[config.mk]
export PLATFORM = asap7
export DESIGN_NAME = mem_port_arbiter
export DESIGN_NICKNAME = d
export VERILOG_FILES = /design/src/rtl/mem_port_arbiter.sv
export SDC_FILE = /design/constraint.sdc
export NUM_CORES = 1
export LEC_CHECK = 0
export ABC_AREA = 1
export BUFFER_PORTS_ARGS = -buffer_cell BUFx3_ASAP7_75t_R
export CAP_MARGIN = 20
export CORE_ASPECT_RATIO = 0.9
export CORE_UTILIZATION = 51
export CORNER = BC
export CTS_BUF_LIST = BUFx8_ASAP7_75t_R
export CTS_CLUSTER_DIAMETER = 8
export DETAILED_ROUTE_END_ITERATION = 10
export MAX_ROUTING_LAYER = M5
export PLACE_DENSITY = 0.92
export SLEW_MARGIN = 5
export SYNTH_ARGS = -nofsm -noshare
export SYNTH_HDL_FRONTEND = slang
export SYNTH_SLANG_ARGS = --single-unit
[constraint.sdc]
# times in ps, capacitances in fF
create_clock -name clk -period 420 [get_ports clk]
set_clock_uncertainty 10 [all_clocks]
set_input_delay 84 -clock clk [delete_from_list [all_inputs] [get_ports clk]]
set_output_delay 84 -clock clk [all_outputs]
set_load 3 [all_outputs]
[src/rtl/mem_port_arbiter.sv]
// Merges the core's instruction-fetch and data ports onto one memory port, one transaction at a time.
// Define ARB_ROUND_ROBIN_EN to alternate grants when both ports request together (default: data first).
module mem_port_arbiter #(
  parameter int ADDR_W = 32,
  parameter int DATA_W = 32
) (
  input  logic                clk,
  input  logic                rst,
  input  logic                inst_read,
  input  logic [ADDR_W-1:0]   inst_addr,
  output logic                inst_resp,
  output logic [DATA_W-1:0]   inst_rdata,
  input  logic                data_read,
  input  logic                data_write,
  input  logic [DATA_W/8-1:0] data_mbe,
  input  logic [ADDR_W-1:0]   data_addr,
  input  logic [DATA_W-1:0]   data_wdata,
  output logic                data_resp,
  output logic [DATA_W-1:0]   data_rdata,
  output logic                mem_read,
  output logic                mem_write,
  output logic [ADDR_W-1:0]   mem_addr,
  output logic [DATA_W-1:0]   mem_wdata,
  output logic [DATA_W/8-1:0] mem_mbe,
  input  logic                mem_resp,
  input  logic [DATA_W-1:0]   mem_rdata
);

  localparam int MBE_W = DATA_W / 8;

  localparam logic [2:0] IDLE   = 3'd0;
  localparam logic [2:0] BUSY_I = 3'd1;
  localparam logic [2:0] BUSY_D = 3'd2;
  localparam logic [2:0] RESP_I = 3'd3;
  localparam logic [2:0] RESP_D = 3'd4;

  logic [2:0]        state_q;
  logic [ADDR_W-1:0] addr_q;
  logic [DATA_W-1:0] wdata_q;
  logic [MBE_W-1:0]  mbe_q;
  logic              wr_q;
  logic [DATA_W-1:0] inst_rdata_q;
  logic [DATA_W-1:0] data_rdata_q;
  logic              data_req;
  logic              pick_data;
  logic              busy;

  assign data_req = data_read | data_write;

`ifdef ARB_ROUND_ROBIN_EN
  // last_data_q = 1 when the data port won the previous arbitration
  logic last_data_q;

  assign pick_data = data_req & (~inst_read | ~last_data_q);

  always_ff @(posedge clk or negedge rst) begin
    if (!rst) begin
      last_data_q <= 1'b0;
    end else if (state_q == IDLE && (data_req || inst_read)) begin
      last_data_q <= pick_data;
    end
  end
`else
  assign pick_data = data_req;
`endif

  // Arbitration, request latch and response capture
  always_ff @(posedge clk or negedge rst) begin
    if (!rst) begin
      state_q      <= IDLE;
      addr_q       <= '0;
      wdata_q      <= '0;
      mbe_q        <= '0;
      wr_q         <= 1'b0;
      inst_rdata_q <= '0;
      data_rdata_q <= '0;
    end else begin
      case (state_q)
        IDLE: begin
          if (pick_data) begin
            addr_q  <= data_addr;
            wdata_q <= data_wdata;
            mbe_q   <= data_mbe;
            wr_q    <= data_write;
            state_q <= BUSY_D;
          end else if (inst_read) begin
            addr_q  <= inst_addr;
            wdata_q <= '0;
            mbe_q   <= '1;
            wr_q    <= 1'b0;
            state_q <= BUSY_I;
          end
        end
        BUSY_I: begin
          if (mem_resp) begin
            inst_rdata_q <= mem_rdata;
            state_q      <= RESP_I;
          end
        end
        BUSY_D: begin
          if (mem_resp) begin
            data_rdata_q <= wr_q ? '0 : mem_rdata;
            state_q      <= RESP_D;
          end
        end
        RESP_I, RESP_D: state_q <= IDLE;
        default:        state_q <= IDLE;
      endcase
    end
  end

  // Memory side is driven purely from the latched request
  assign busy      = (state_q == BUSY_I) || (state_q == BUSY_D);
  assign mem_read  = busy & ~wr_q;
  assign mem_write = busy & wr_q;
  assign mem_addr  = addr_q;
  assign mem_wdata = wdata_q;
  assign mem_mbe   = mbe_q;

  assign inst_resp  = (state_q == RESP_I);
  assign data_resp  = (state_q == RESP_D);
  assign inst_rdata = inst_rdata_q;
  assign data_rdata = data_rdata_q;

endmodule

==> summary.md, run 1 <==
| Metric | Value |
|---|---|
| Outcome | finished, final reports clean |
| Pre-CTS setup slack | 63.13 ps |
| Highest net fanout along the worst path | 35 |
| Path category of the worst min-delay check | reg -> reg |
| Final weighted congestion of routability-driven global placement | approximately 0.60 |
| Cell chosen for the clock root | BUFx8 |
| Most frequently used cell type in the post-synthesis netlist | INVx1 |
| Async S/R FF share, synth | 100.0% |
| Hold Buf Count CTS | 0 |
| Primary flip-flop cell chosen by synthesis mapping | DFFASRHQNx1 |
| Total overflow reported by the global router | 0 |
| Global-route usage over all layers | between 10% and 20% |
| Average wire per cell in the routed design | approximately 1.8 um |
| Number of global-route vias before repair | approximately 7k |
| Clock power frac | ~14% |
| Leakage Power | between 0.06 and 0.07 uW |
| Leading post-synthesis cells by instance count | 174 x INVx1, 136 x DFFASRHQNx1, 101 x NAND2x1 |
| Length of the first detailed-routing pass in iterations | 3 |
| Routed wire length | between 2000 and 2500 um |
| Via-per-instance ratio | 5.907 |
| Initial Util | a little over half |
| Row count | 48 |
| Required time reported for the critical path endpoint | 439 ps |
| Largest net degree at the start of global routing | ~70 |
| Biggest area contributors in the synthesized netlist | DFFASRHQNx1 52%, NAND2x1 8.9%, OAI21x1 8.0%, INVx1 7.6%, AND2x2 5.8% |
| Cell area after technology mapping | 99.73 um^2 |
| Setup repair after global routing missed its margin | false |
| Setup TNS after final layout | 0 ps |
| Share of cells above drive strength 1 | roughly 37% |
| CTS tree | built |
| Final count of pins violating max slew | 0 |
| Level count of the clock H-tree | 4 |
| Path type of the worst setup path | in -> reg |
| Die extent in x | around 17 um |
| Die Span Y | ~15 um |
| Combinational group share of total power | approximately half |
| Max capacitance violation total | 0 |
| Nature of the critical path endpoint | flip-flop |
| Final setup violation count | 0 |
| Maximum clock frequency | around 3200 MHz |
| Remaining antenna violation count | 0 |
| Synthesis-stage register bit count | ~140 |
| Yosys warning count | 1 |
| Final cycle utilization of the critical path | between 70 and 80% |
| Largest area contributor in the netlist | DFFASRHQNx1 |
| Count of unique library cells instantiated by Yosys | 22 |
| Actual transition at the worst max-transition pin | about 200 ps |
| Multi-input combinational cell area | 36.35 um^2 |
| Global-route wire length before repair | 3425 um |
| Total clock buffers created by CTS | 17 |
| Length of routed M4 wiring | around 330 um |
| Clock-pin slew on the worst setup and hold paths | ~13 ps |
| Crit path setup slack, layout | 104.9 ps |
| Deepest clock path buffer count | 2 |
| Pwr Density | ~21,000 mW/mm^2 |
| Reg area | roughly 52 um^2 |
| Area added between synthesis and finish | 33.77% |
| Fraction of synthesized cell area taken by the top area cell type | ~52% |
| Antenna diode count | 0 |
| Period minus WS final | approximately 320 ps |
| Worst path arrival time | around 330 ps |
| Post CTS Setup Buffer Count | 0 |
| Average footprint of a synthesized cell | 0.1427 um^2 |
| First-iteration detailed-routing DRC count | roughly 100 |
| Relative contribution of sequential cells to total power | 34.6% |
| Slew margin rel. | 36.46% |
| Critical path startpoint category | primary input |
| Total routed wire length on the M2 layer | ~750 um |
| Number of fill cells | 970 |
| Net switching power | roughly 1100 uW |
| Vias | 7,118 |
| IO Port Bufs | approximately 270 |
| Number of instances in the synthesized netlist | between 600 and 700 |
| Clock latency reported for the late side of the worst-skew pair | 46 ps |
| Internal Pwr Total | approximately 1600 uW |
| Cts repair resizes | 0 |
| I/O pin count | about 270 |
| Detailed placer's ending HPWL | about 1700 um |
| Hold Violations, Final | 0 |
| Proportion of total power due to net switching | roughly 41% |
| Routed wire length on M3 | approximately 920 um |
| Core Footprint | ~190 um^2 |
| DRC Markers | 0 |
| Nets | 1,236 |
| Max IR drop VDD | roughly 6.3 mV |
| Full die area | 255.6 um^2 |
| Sequential-to-total area share from yosys stat | just over 50% |
| Post-Place Cells | ~1.2k |
| CTS Sinks | 136 |
| Number of standard cells in the final layout excluding fillers | about 1.2k |
-- routing by layer --
metal	vias up	share of wire, %	global-route usage [%]
M7	-	0	-
M6	0	0	-
M5	0	6.7	4.681
M4	129	15	6.306
M3	542	43	18.14
M2	3680	35	23.24
M1	2767	-	-
-- final timing paths --
path,to,startpoint,slack [ps],cells after the start
worst max-delay path,mem_mbe[3],data_write,105,8
worst min-delay path,mem_wdata[27],mem_wdata[27],28,1
worst max register to register,inst_rdata[15],state_q[2],162,5
worst min register to register,mem_wdata[27],mem_wdata[27],28,1
max in group asynchronous,mem_addr[17],rst,245,2
min in group asynchronous,inst_rdata[8],rst,41,1
-- sequential cells by signal (all words and copies together), names as in the netlist --
name,cells
wr_q,1
state_q,3
data_rdata,32
mem_wdata,32
mem_addr,32
mem_mbe,4
inst_rdata,32
-- critical path, stage by stage --
cell	delay (ps)
BUFx3	11
NOR2x1	6
BUFx3	32
INVx3	47
NAND2x1	25
BUFx3	51
INVx1	40
AOI22x1	20
-- per-stage QoR --
stage	cell area (um^2)	total power, uW	util, %	hold WS, ps
3_3_place_gp	129.2	2364	67.88	27.18
5_1_grt	133.4	2856	70.08	28.31
2_1_floorplan	105.6	1954	-	26.26
4_1_cts	133.4	2774	70.08	27.64
6_report	133.4	2763	70.08	27.69
3_5_place_dp	129.2	2383	67.88	27.47
-- kinds of logic (layout without fill, tap and decap cells) --
logic type | count (synthesis) | in the layout | share of synthesized area, %
flip-flops | 136 | 136 | 51.70
buffers and inverters | 212 | 487 | 11.81
AND/OR/NAND/NOR | 178 | 178 | 15.80
AO/OA/AOI/OAI | 172 | 172 | 20.64
other | 1 | 136 | 0.04386
-- area by class of cell --
class / count / area share [%]
well taps: 96 / 2.098
multi-input cells: 350 / 27.25
flip-flops and latches: 136 / 38.64
inverters: 176 / 5.814
tie cells: 136 / 4.459
clock inverters: 13 / 0.9071
clock buffers: 17 / 2.230
repair buffers: 281 / 18.60
-- power by group through the flow --
stage	combinational, uW	sequential [uW]	clock, uW
floorplan	1010	947	0
global placement	1400	962	0
detailed placement	1420	966	0
CTS	1420	956	397
global route	1480	969	410
finish	1410	956	393
-- layout by cell type, fill, tap and decap left out --
cell type and n:
AOI21x1 33, AND3x1 2, TIEHIx1 136, CKINVDCx5p33 1, INVx1 175, NOR2x2 1
AO21x1 1, INVx5 2, NOR2x1 5, OR4x1 1, NAND2x1 101, NAND2x2 2
OAI21x1 68, BUFx6f 4, INVx3 6, BUFx8 17, AND2x2 66, OAI22x1 32
INVx4 2, DFFASRHQNx1 136, AOI22x1 4, BUFx3 277, INVx2 3, OA21x2 34
(Power assumes the default switching activity.)
==> run 2: changes to the inputs <==
- clock period: 420 -> 300 ps (I/O delays scaled with it)
==> run 2 against run 1 <==
Compared with the run above:
- first-iteration DRC count rose by 73%
- non-clock buffer count up 5
- wire length grew 2.3%
- register-to-register slack lost 93 ps
- die area unchanged
- sequential share of layout area down 0.19 points
- critical path depth fell by 4
- final area up 0.49%
- via count increased by 0.97%
- count of clock-buffer cells in the layout unchanged
- worst setup slack got worse by 58 ps
- largest cell class unchanged
- highest routed layer unchanged
==> summary.md, run 2 (synthesized netlist as in run 1, its figures left out) <==
| Metric | Value |
|---|---|
| Overall Power | 3895 uW (+41%) |
| Row count | 48 (unchanged) |
| Path type of the worst setup path | reg -> out |
| Level count of the clock H-tree | 4 (unchanged) |
| CTS Sinks | 136 (unchanged) |
| Total overflow reported by the global router | 0 (unchanged) |
| IO Port Bufs | 273 (unchanged) |
| Nature of the critical path endpoint | output pin |
| First-iteration detailed-routing DRC count | 180 (+73%) |
| Antenna diode count | 0 (unchanged) |
| Full die area | 255.6 um^2 (unchanged) |
| Nets | 1,241 (+0.40%) |
| Worst Hold Depth | 3 (+2) |
| Pwr Density | 29,060 mW/mm^2 (+40%) |
| Hold Violations, Final | 0 (unchanged) |
| Initial Util | 52.39% (unchanged) |
| Clock-pin slew on the worst setup and hold paths | 14 ps (+2 ps) |
| Most common cell after layout, fill and taps aside | BUFx3 |
| Remaining antenna violation count | 0 (unchanged) |
| Die extent in x | 16.74 um (unchanged) |
| Final count of pins violating max slew | 0 (unchanged) |
| Outcome | finished, final reports clean |
| Stage delay of the slowest cell on the critical path | 54 ps (+3 ps) |
| Area added between synthesis and finish | 34.43% |
| Core Footprint | 190.4 um^2 (unchanged) |
| Period minus WS final | approximately 250 ps |
| Global-route usage over all layers | 13.96% (+0.31 points) |
| DRC Markers | 0 (unchanged) |
| Via-per-instance ratio | 5.930 (+0.39%) |
| Setup repair after global routing missed its margin | false |
| Final cycle utilization of the critical path | between 80% and 90% |
| Highest net fanout along the worst path | 6 (-83%) |
| Clock latency reported for the late side of the worst-skew pair | 47 ps (about the same) |
| Cell chosen for the clock root | BUFx8 |
| Average wire per cell in the routed design | 1.809 um (+1.7%) |
| Critical path startpoint category | flip-flop |
| CTS tree | built |
| Number of global-route vias before repair | 7,105 (+3.0%) |
| Maximum clock frequency | a little under 4000 MHz |
| Setup TNS after final layout | 0 ps (unchanged) |
| Post CTS Setup Buffer Count | 0 (unchanged) |
| Path category of the worst min-delay check | in -> reg |
| Global-route wire length before repair | 3480 um (+1.6%) |
| Routed wire length | 2192 um (+2.3%) |
| Deepest clock path buffer count | 2 (unchanged) |
| R2R cell count | 6 (+1) |
| Hold Buf Count CTS | 0 (unchanged) |
| I/O pin count | 274 (unchanged) |
| Length of the first detailed-routing pass in iterations | 4 (+1) |
| Vias | 7,187 (+0.97%) |
| Cts repair resizes | 0 (unchanged) |
| Number of fill cells | 961 (-0.93%) |
| Leading cell types in the layout, fill and taps excluded | 279 x BUFx3, 175 x INVx1, 136 x DFFASRHQNx1, 136 x TIEHIx1, 101 x NAND2x1 |
| Critical Path, Cell by Cell | NAND2x1 -> NOR2x1 -> OA21x2 -> BUFx3 |
| Worst path arrival time | 183 ps (-151 ps) |
| Final weighted congestion of routability-driven global placement | 0.6109 (+2.6%) |
| Detailed placer's ending HPWL | 1760 um (+5.6%) |
| Max capacitance violation total | 0 (unchanged) |
| Leakage Power | 0.06620 uW (+1.5%) |
| Slew margin rel. | 60.00% (+24 points) |
| Required time reported for the critical path endpoint | 230 ps (-209 ps) |
| Die Span Y | 15.27 um (unchanged) |
| Cell with the biggest individual delay on the critical path | DFFASRHQNx1 |
| Largest net degree at the start of global routing | 70 (-1.4%) |
| Max IR drop VDD | 7.924 mV (+26%) |
| Actual transition at the worst max-transition pin | 128.0 ps (-75.31 ps) |
| Share of cells above drive strength 1 | 37.81% (+0.39 points) |
| Final setup violation count | 0 (unchanged) |
| Total clock buffers created by CTS | 17 (unchanged) |
run 2: cell types whose count changed in the layout (fill, tap and decap cells not counted), sizes merged:
cell,before,now
BUF,298,303
CKINVDC,1,0
INV,188,191
run 2: worst paths after layout:
check | start | to | slack, ps
setup / recovery | state_q[2] | mem_read | 47
hold / removal | data_wdata[1] | mem_wdata[1] | 10
setup reg to reg | state_q[0] | data_rdata[15] | 69
hold reg to reg | mem_wdata[22] | mem_wdata[22] | 28
max in group asynchronous | rst | mem_wdata[4] | 187
min in group asynchronous | rst | inst_rdata[8] | 13
run 2: metal layers:
metal,wire (um),track usage (%)
M7,0,-
M6,0,-
M5,131,4.100
M4,345,6.689
M3,960,19.14
M2,755,23.45
run 2: per-stage QoR:
stage | instances | worst slack (ps) | hold slack, ps | util [%] | cell area [um^2]
6_report | 1212 | 46.83 | 10.19 | 70.43 | 134.1
5_1_grt | 1212 | 39.58 | 7.726 | 70.43 | 134.1
4_1_cts | 1212 | 44.95 | 9.622 | 70.43 | 134.1
3_5_place_dp | 1180 | 79.02 | 27.66 | 68.21 | 129.8
3_3_place_gp | 1180 | 81.44 | 27.11 | 68.21 | 129.8
2_1_floorplan | 834 | 108.5 | 26.26 | - | 105.6
run 2: layout make-up:
cell class / instances / area (um^2) / area share (%)
Sequential cell: 136 / 51.55 / 38.46
Multi-Input combinational cell: 350 / 36.35 / 27.11
Timing Repair Buffer: 286 / 25.43 / 18.97
Inverter: 176 / 7.757 / 5.786
Tie cell: 136 / 5.949 / 4.437
Clock buffer: 17 / 2.974 / 2.219
Tap cell: 96 / 2.799 / 2.088
Clock inverter: 15 / 1.254 / 0.9353
run 2: critical path: cells and delay by family, from the launching register on:
kind	cells	cell delay (ps)
AOI/OAI and AO/OA	1	24
and+or+nand+nor	2	42
DFF	1	54
buffers and inverters	1	15
run 2: power by group:
part | switching, uW | internal [uW]
registers | 224 | 1120
clock network | 287 | 283
logic | 1110 | 873
==> run 3: changes to the inputs <==
- CORE_UTILIZATION: 51 -> 48
- PLACE_DENSITY: 0.92 -> 0.91
- clock period: 300 -> 220 ps (I/O delays scaled with it)
==> run 3 against run 2 <==
Compared with the run above:
- largest cell class unchanged
- die area grew 5.5%
- critical path type is now reg -> reg
- register-to-register slack worse by 81 ps
- largest power group unchanged
- the flow now finishes with violations (setup timing)
- worst setup slack got worse by 59 ps
- combinational power increased by 45%
==> summary.md, run 3 (synthesized netlist as in run 1, its figures left out) <==
| Metric | Value |
|---|---|
| Required time reported for the critical path endpoint | 249 ps (+19 ps) |
| Period minus WS final | 232.0 ps |
| Area added between synthesis and finish | 44.34% |
| Setup slack, reg-to-reg | -12 ps (-81 ps) |
| Total routed wire length on the M2 layer | 829 um (+9.8%) |
| Share of cells above drive strength 1 | 44.15% (+6.3 points) |
| I/O pin count | 274 (unchanged) |
| Core Footprint | 204.1 um^2 (+7.2%) |
| CTS tree | built |
| Length of the first detailed-routing pass in iterations | 3 (-1) |
| Setup TNS after final layout | -105.4 ps (-105.4 ps) |
| Via-per-instance ratio | 5.904 (-0.44%) |
| Length of routed M4 wiring | 363 um (+5.2%) |
| Final Core Density | 70.52% (+0.094 points) |
| Total overflow reported by the global router | 0 (unchanged) |
| Routed wire length | 2391 um (+9.1%) |
| Hold Violations, Final | 0 (unchanged) |
| Final cycle utilization of the critical path | 105.4% |
| Final weighted congestion of routability-driven global placement | 0.6178 (+1.1%) |
| Critical Path Sink | mem_addr[31] |
| Die extent in x | 17.19 um (+2.7%) |
| Final count of pins violating max slew | 0 (unchanged) |
| Global-route usage over all layers | 14.44% (+0.48 points) |
| Maximum clock frequency | between 4000 and 5000 MHz |
| Pre-CTS setup slack | 17.16 ps (-61.86 ps) |
| Remaining antenna violation count | 0 (unchanged) |
| Crit path setup slack, layout | -11.99 ps (-58.81 ps) |
| Worst path arrival time | 261 ps (+78 ps) |
| Antenna diode count | 0 (unchanged) |
| DRC Markers | 0 (unchanged) |
| Initial Util | 48.86% (-3.5 points) |
| Routed wire length on M3 | 1081 um (+13%) |
| Path category of the worst min-delay check | in -> async |
| Most common cell after layout, fill and taps aside | BUFx3 |
| Average wire per cell in the routed design | 1.798 um (-0.60%) |
| Cell chosen for the clock root | BUFx8 |
| Global-route wire length before repair | 3861 um (+11%) |
| Reg-to-Reg End | mem_addr[31] |
| Worst setup path start | state_q[0] |
| Die Span Y | 15.67 um (+2.7%) |
| Vias | 7,852 (+9.3%) |
| Clock-pin slew on the worst setup and hold paths | 13 ps (about the same) |
| Failing checks | setup timing |
| CTS Sinks | 136 (unchanged) |
| Leading cell types in the layout, fill and taps excluded | 289 x BUFx3, 173 x INVx1, 136 x DFFASRHQNx1, 136 x TIEHIx1 |
| Slew margin rel. | 67.14% (+7.1 points) |
| Critical path startpoint category | flip-flop |
| First-iteration detailed-routing DRC count | 128 (-29%) |
| Level count of the clock H-tree | 4 (unchanged) |
| Setup repair after global routing missed its margin | true |
| Pwr Density | 38,150 mW/mm^2 (+31%) |
| Launch point of the worst reg-to-reg path | state_q[0] |
| Nets | 1,355 (+9.2%) |
| Total clock buffers created by CTS | 17 (unchanged) |
| R2R cell count | 7 (+1) |
| Nature of the critical path endpoint | flip-flop |
| Clock latency reported for the late side of the worst-skew pair | 46 ps (about the same) |
| Highest net fanout along the worst path | 65 (+59) |
| Leakage Power | 0.07303 uW (+10%) |
| Largest net degree at the start of global routing | 66 (-5.7%) |
| Number of fill cells | 959 (-0.21%) |
| Deepest clock path buffer count | 2 (unchanged) |
| Overall Power | 5492 uW (+41%) |
| Max capacitance violation total | 0 (unchanged) |
| Final setup violation count | 19 (+19) |
| Detailed placer's ending HPWL | 1761 um (about the same) |
| IO Port Bufs | 273 (unchanged) |
| Full die area | 269.5 um^2 (+5.5%) |
| Row count | 50 (+4.2%) |
| Number of global-route vias before repair | 7,711 (+8.5%) |
| Outcome | finished, violations left |
| Actual transition at the worst max-transition pin | 105.1 ps (-22.86 ps) |
| Max IR drop VDD | 12.26 mV (+55%) |
| Path type of the worst setup path | reg -> reg |
-- run 3: area by class of cell --
| cell class | count | area [um^2] | area share, % |
|---|---|---|---|
| Tie cell | 136 | 5.949 | 4.132 |
| Inverter | 176 | 7.786 | 5.409 |
| Timing Repair Buffer | 400 | 34.67 | 24.09 |
| Multi-Input combinational cell | 350 | 36.64 | 25.45 |
| Sequential cell | 136 | 51.55 | 35.81 |
| Clock buffer | 17 | 2.974 | 2.066 |
| Clock inverter | 15 | 1.458 | 1.013 |
| Tap cell | 100 | 2.916 | 2.026 |
-- run 3: worst min-delay path by stage --
stage,from,endpoint,depth (start not counted)
detailed placement,mem_wdata[6],mem_wdata[6],1
global placement,mem_wdata[27],mem_wdata[27],1
CTS,data_addr[13],mem_addr[13],3
finish,rst,inst_rdata[4],2
global route,data_addr[17],mem_addr[17],3
floorplan,rst,data_rdata[0],0
-- run 3: what timing repair did --
action                                  4_1_cts  5_1_grt
gates resized for setup                       5        5
endpoints found under the hold margin       118        1
pin swaps                                     4        5
endpoints found under the setup margin        2       35
setup buffers                                 6        3
hold buffers                                 97        1
-- run 3: report_power, final --
part	total, uW	internal, uW	switching, uW
Combinational	2880	1310	1580
Sequential	1820	1520	298
Clock	785	386	399
-- run 3: stage by stage --
step | cell area [um^2] | std cells | hold slack (ps)
floorplan | 105.6 | 834 | 17.10
global placement | 131.0 | 1191 | 27.22
detailed placement | 131.0 | 1191 | 27.56
CTS | 143.4 | 1326 | 0.002436
global route | 143.9 | 1330 | 0.3662
finish | 143.9 | 1330 | 0.3890
-- run 3: per-layer routing --
| layer | vias to the layer above | part of all wire, % | global-route usage, % |
|---|---|---|---|
| M7 | - | 0 | - |
| M4 | 118 | 15 | 6.515 |
| M2 | 4091 | 35 | 24.35 |
| M1 | 3007 | - | - |
| M6 | 0 | 0 | - |
| M3 | 636 | 45 | 20.47 |
| M5 | 0 | 4.9 | 3.653 |
-- run 3: worst max-delay path: stages (launching register included) --
cell and delay [ps]:
DFFASRHQNx1 54, NAND2x2 13, BUFx3 17, NOR2x2 13, OAI21x1 19, BUFx24 28, NAND2x1 26, OAI21x1 11
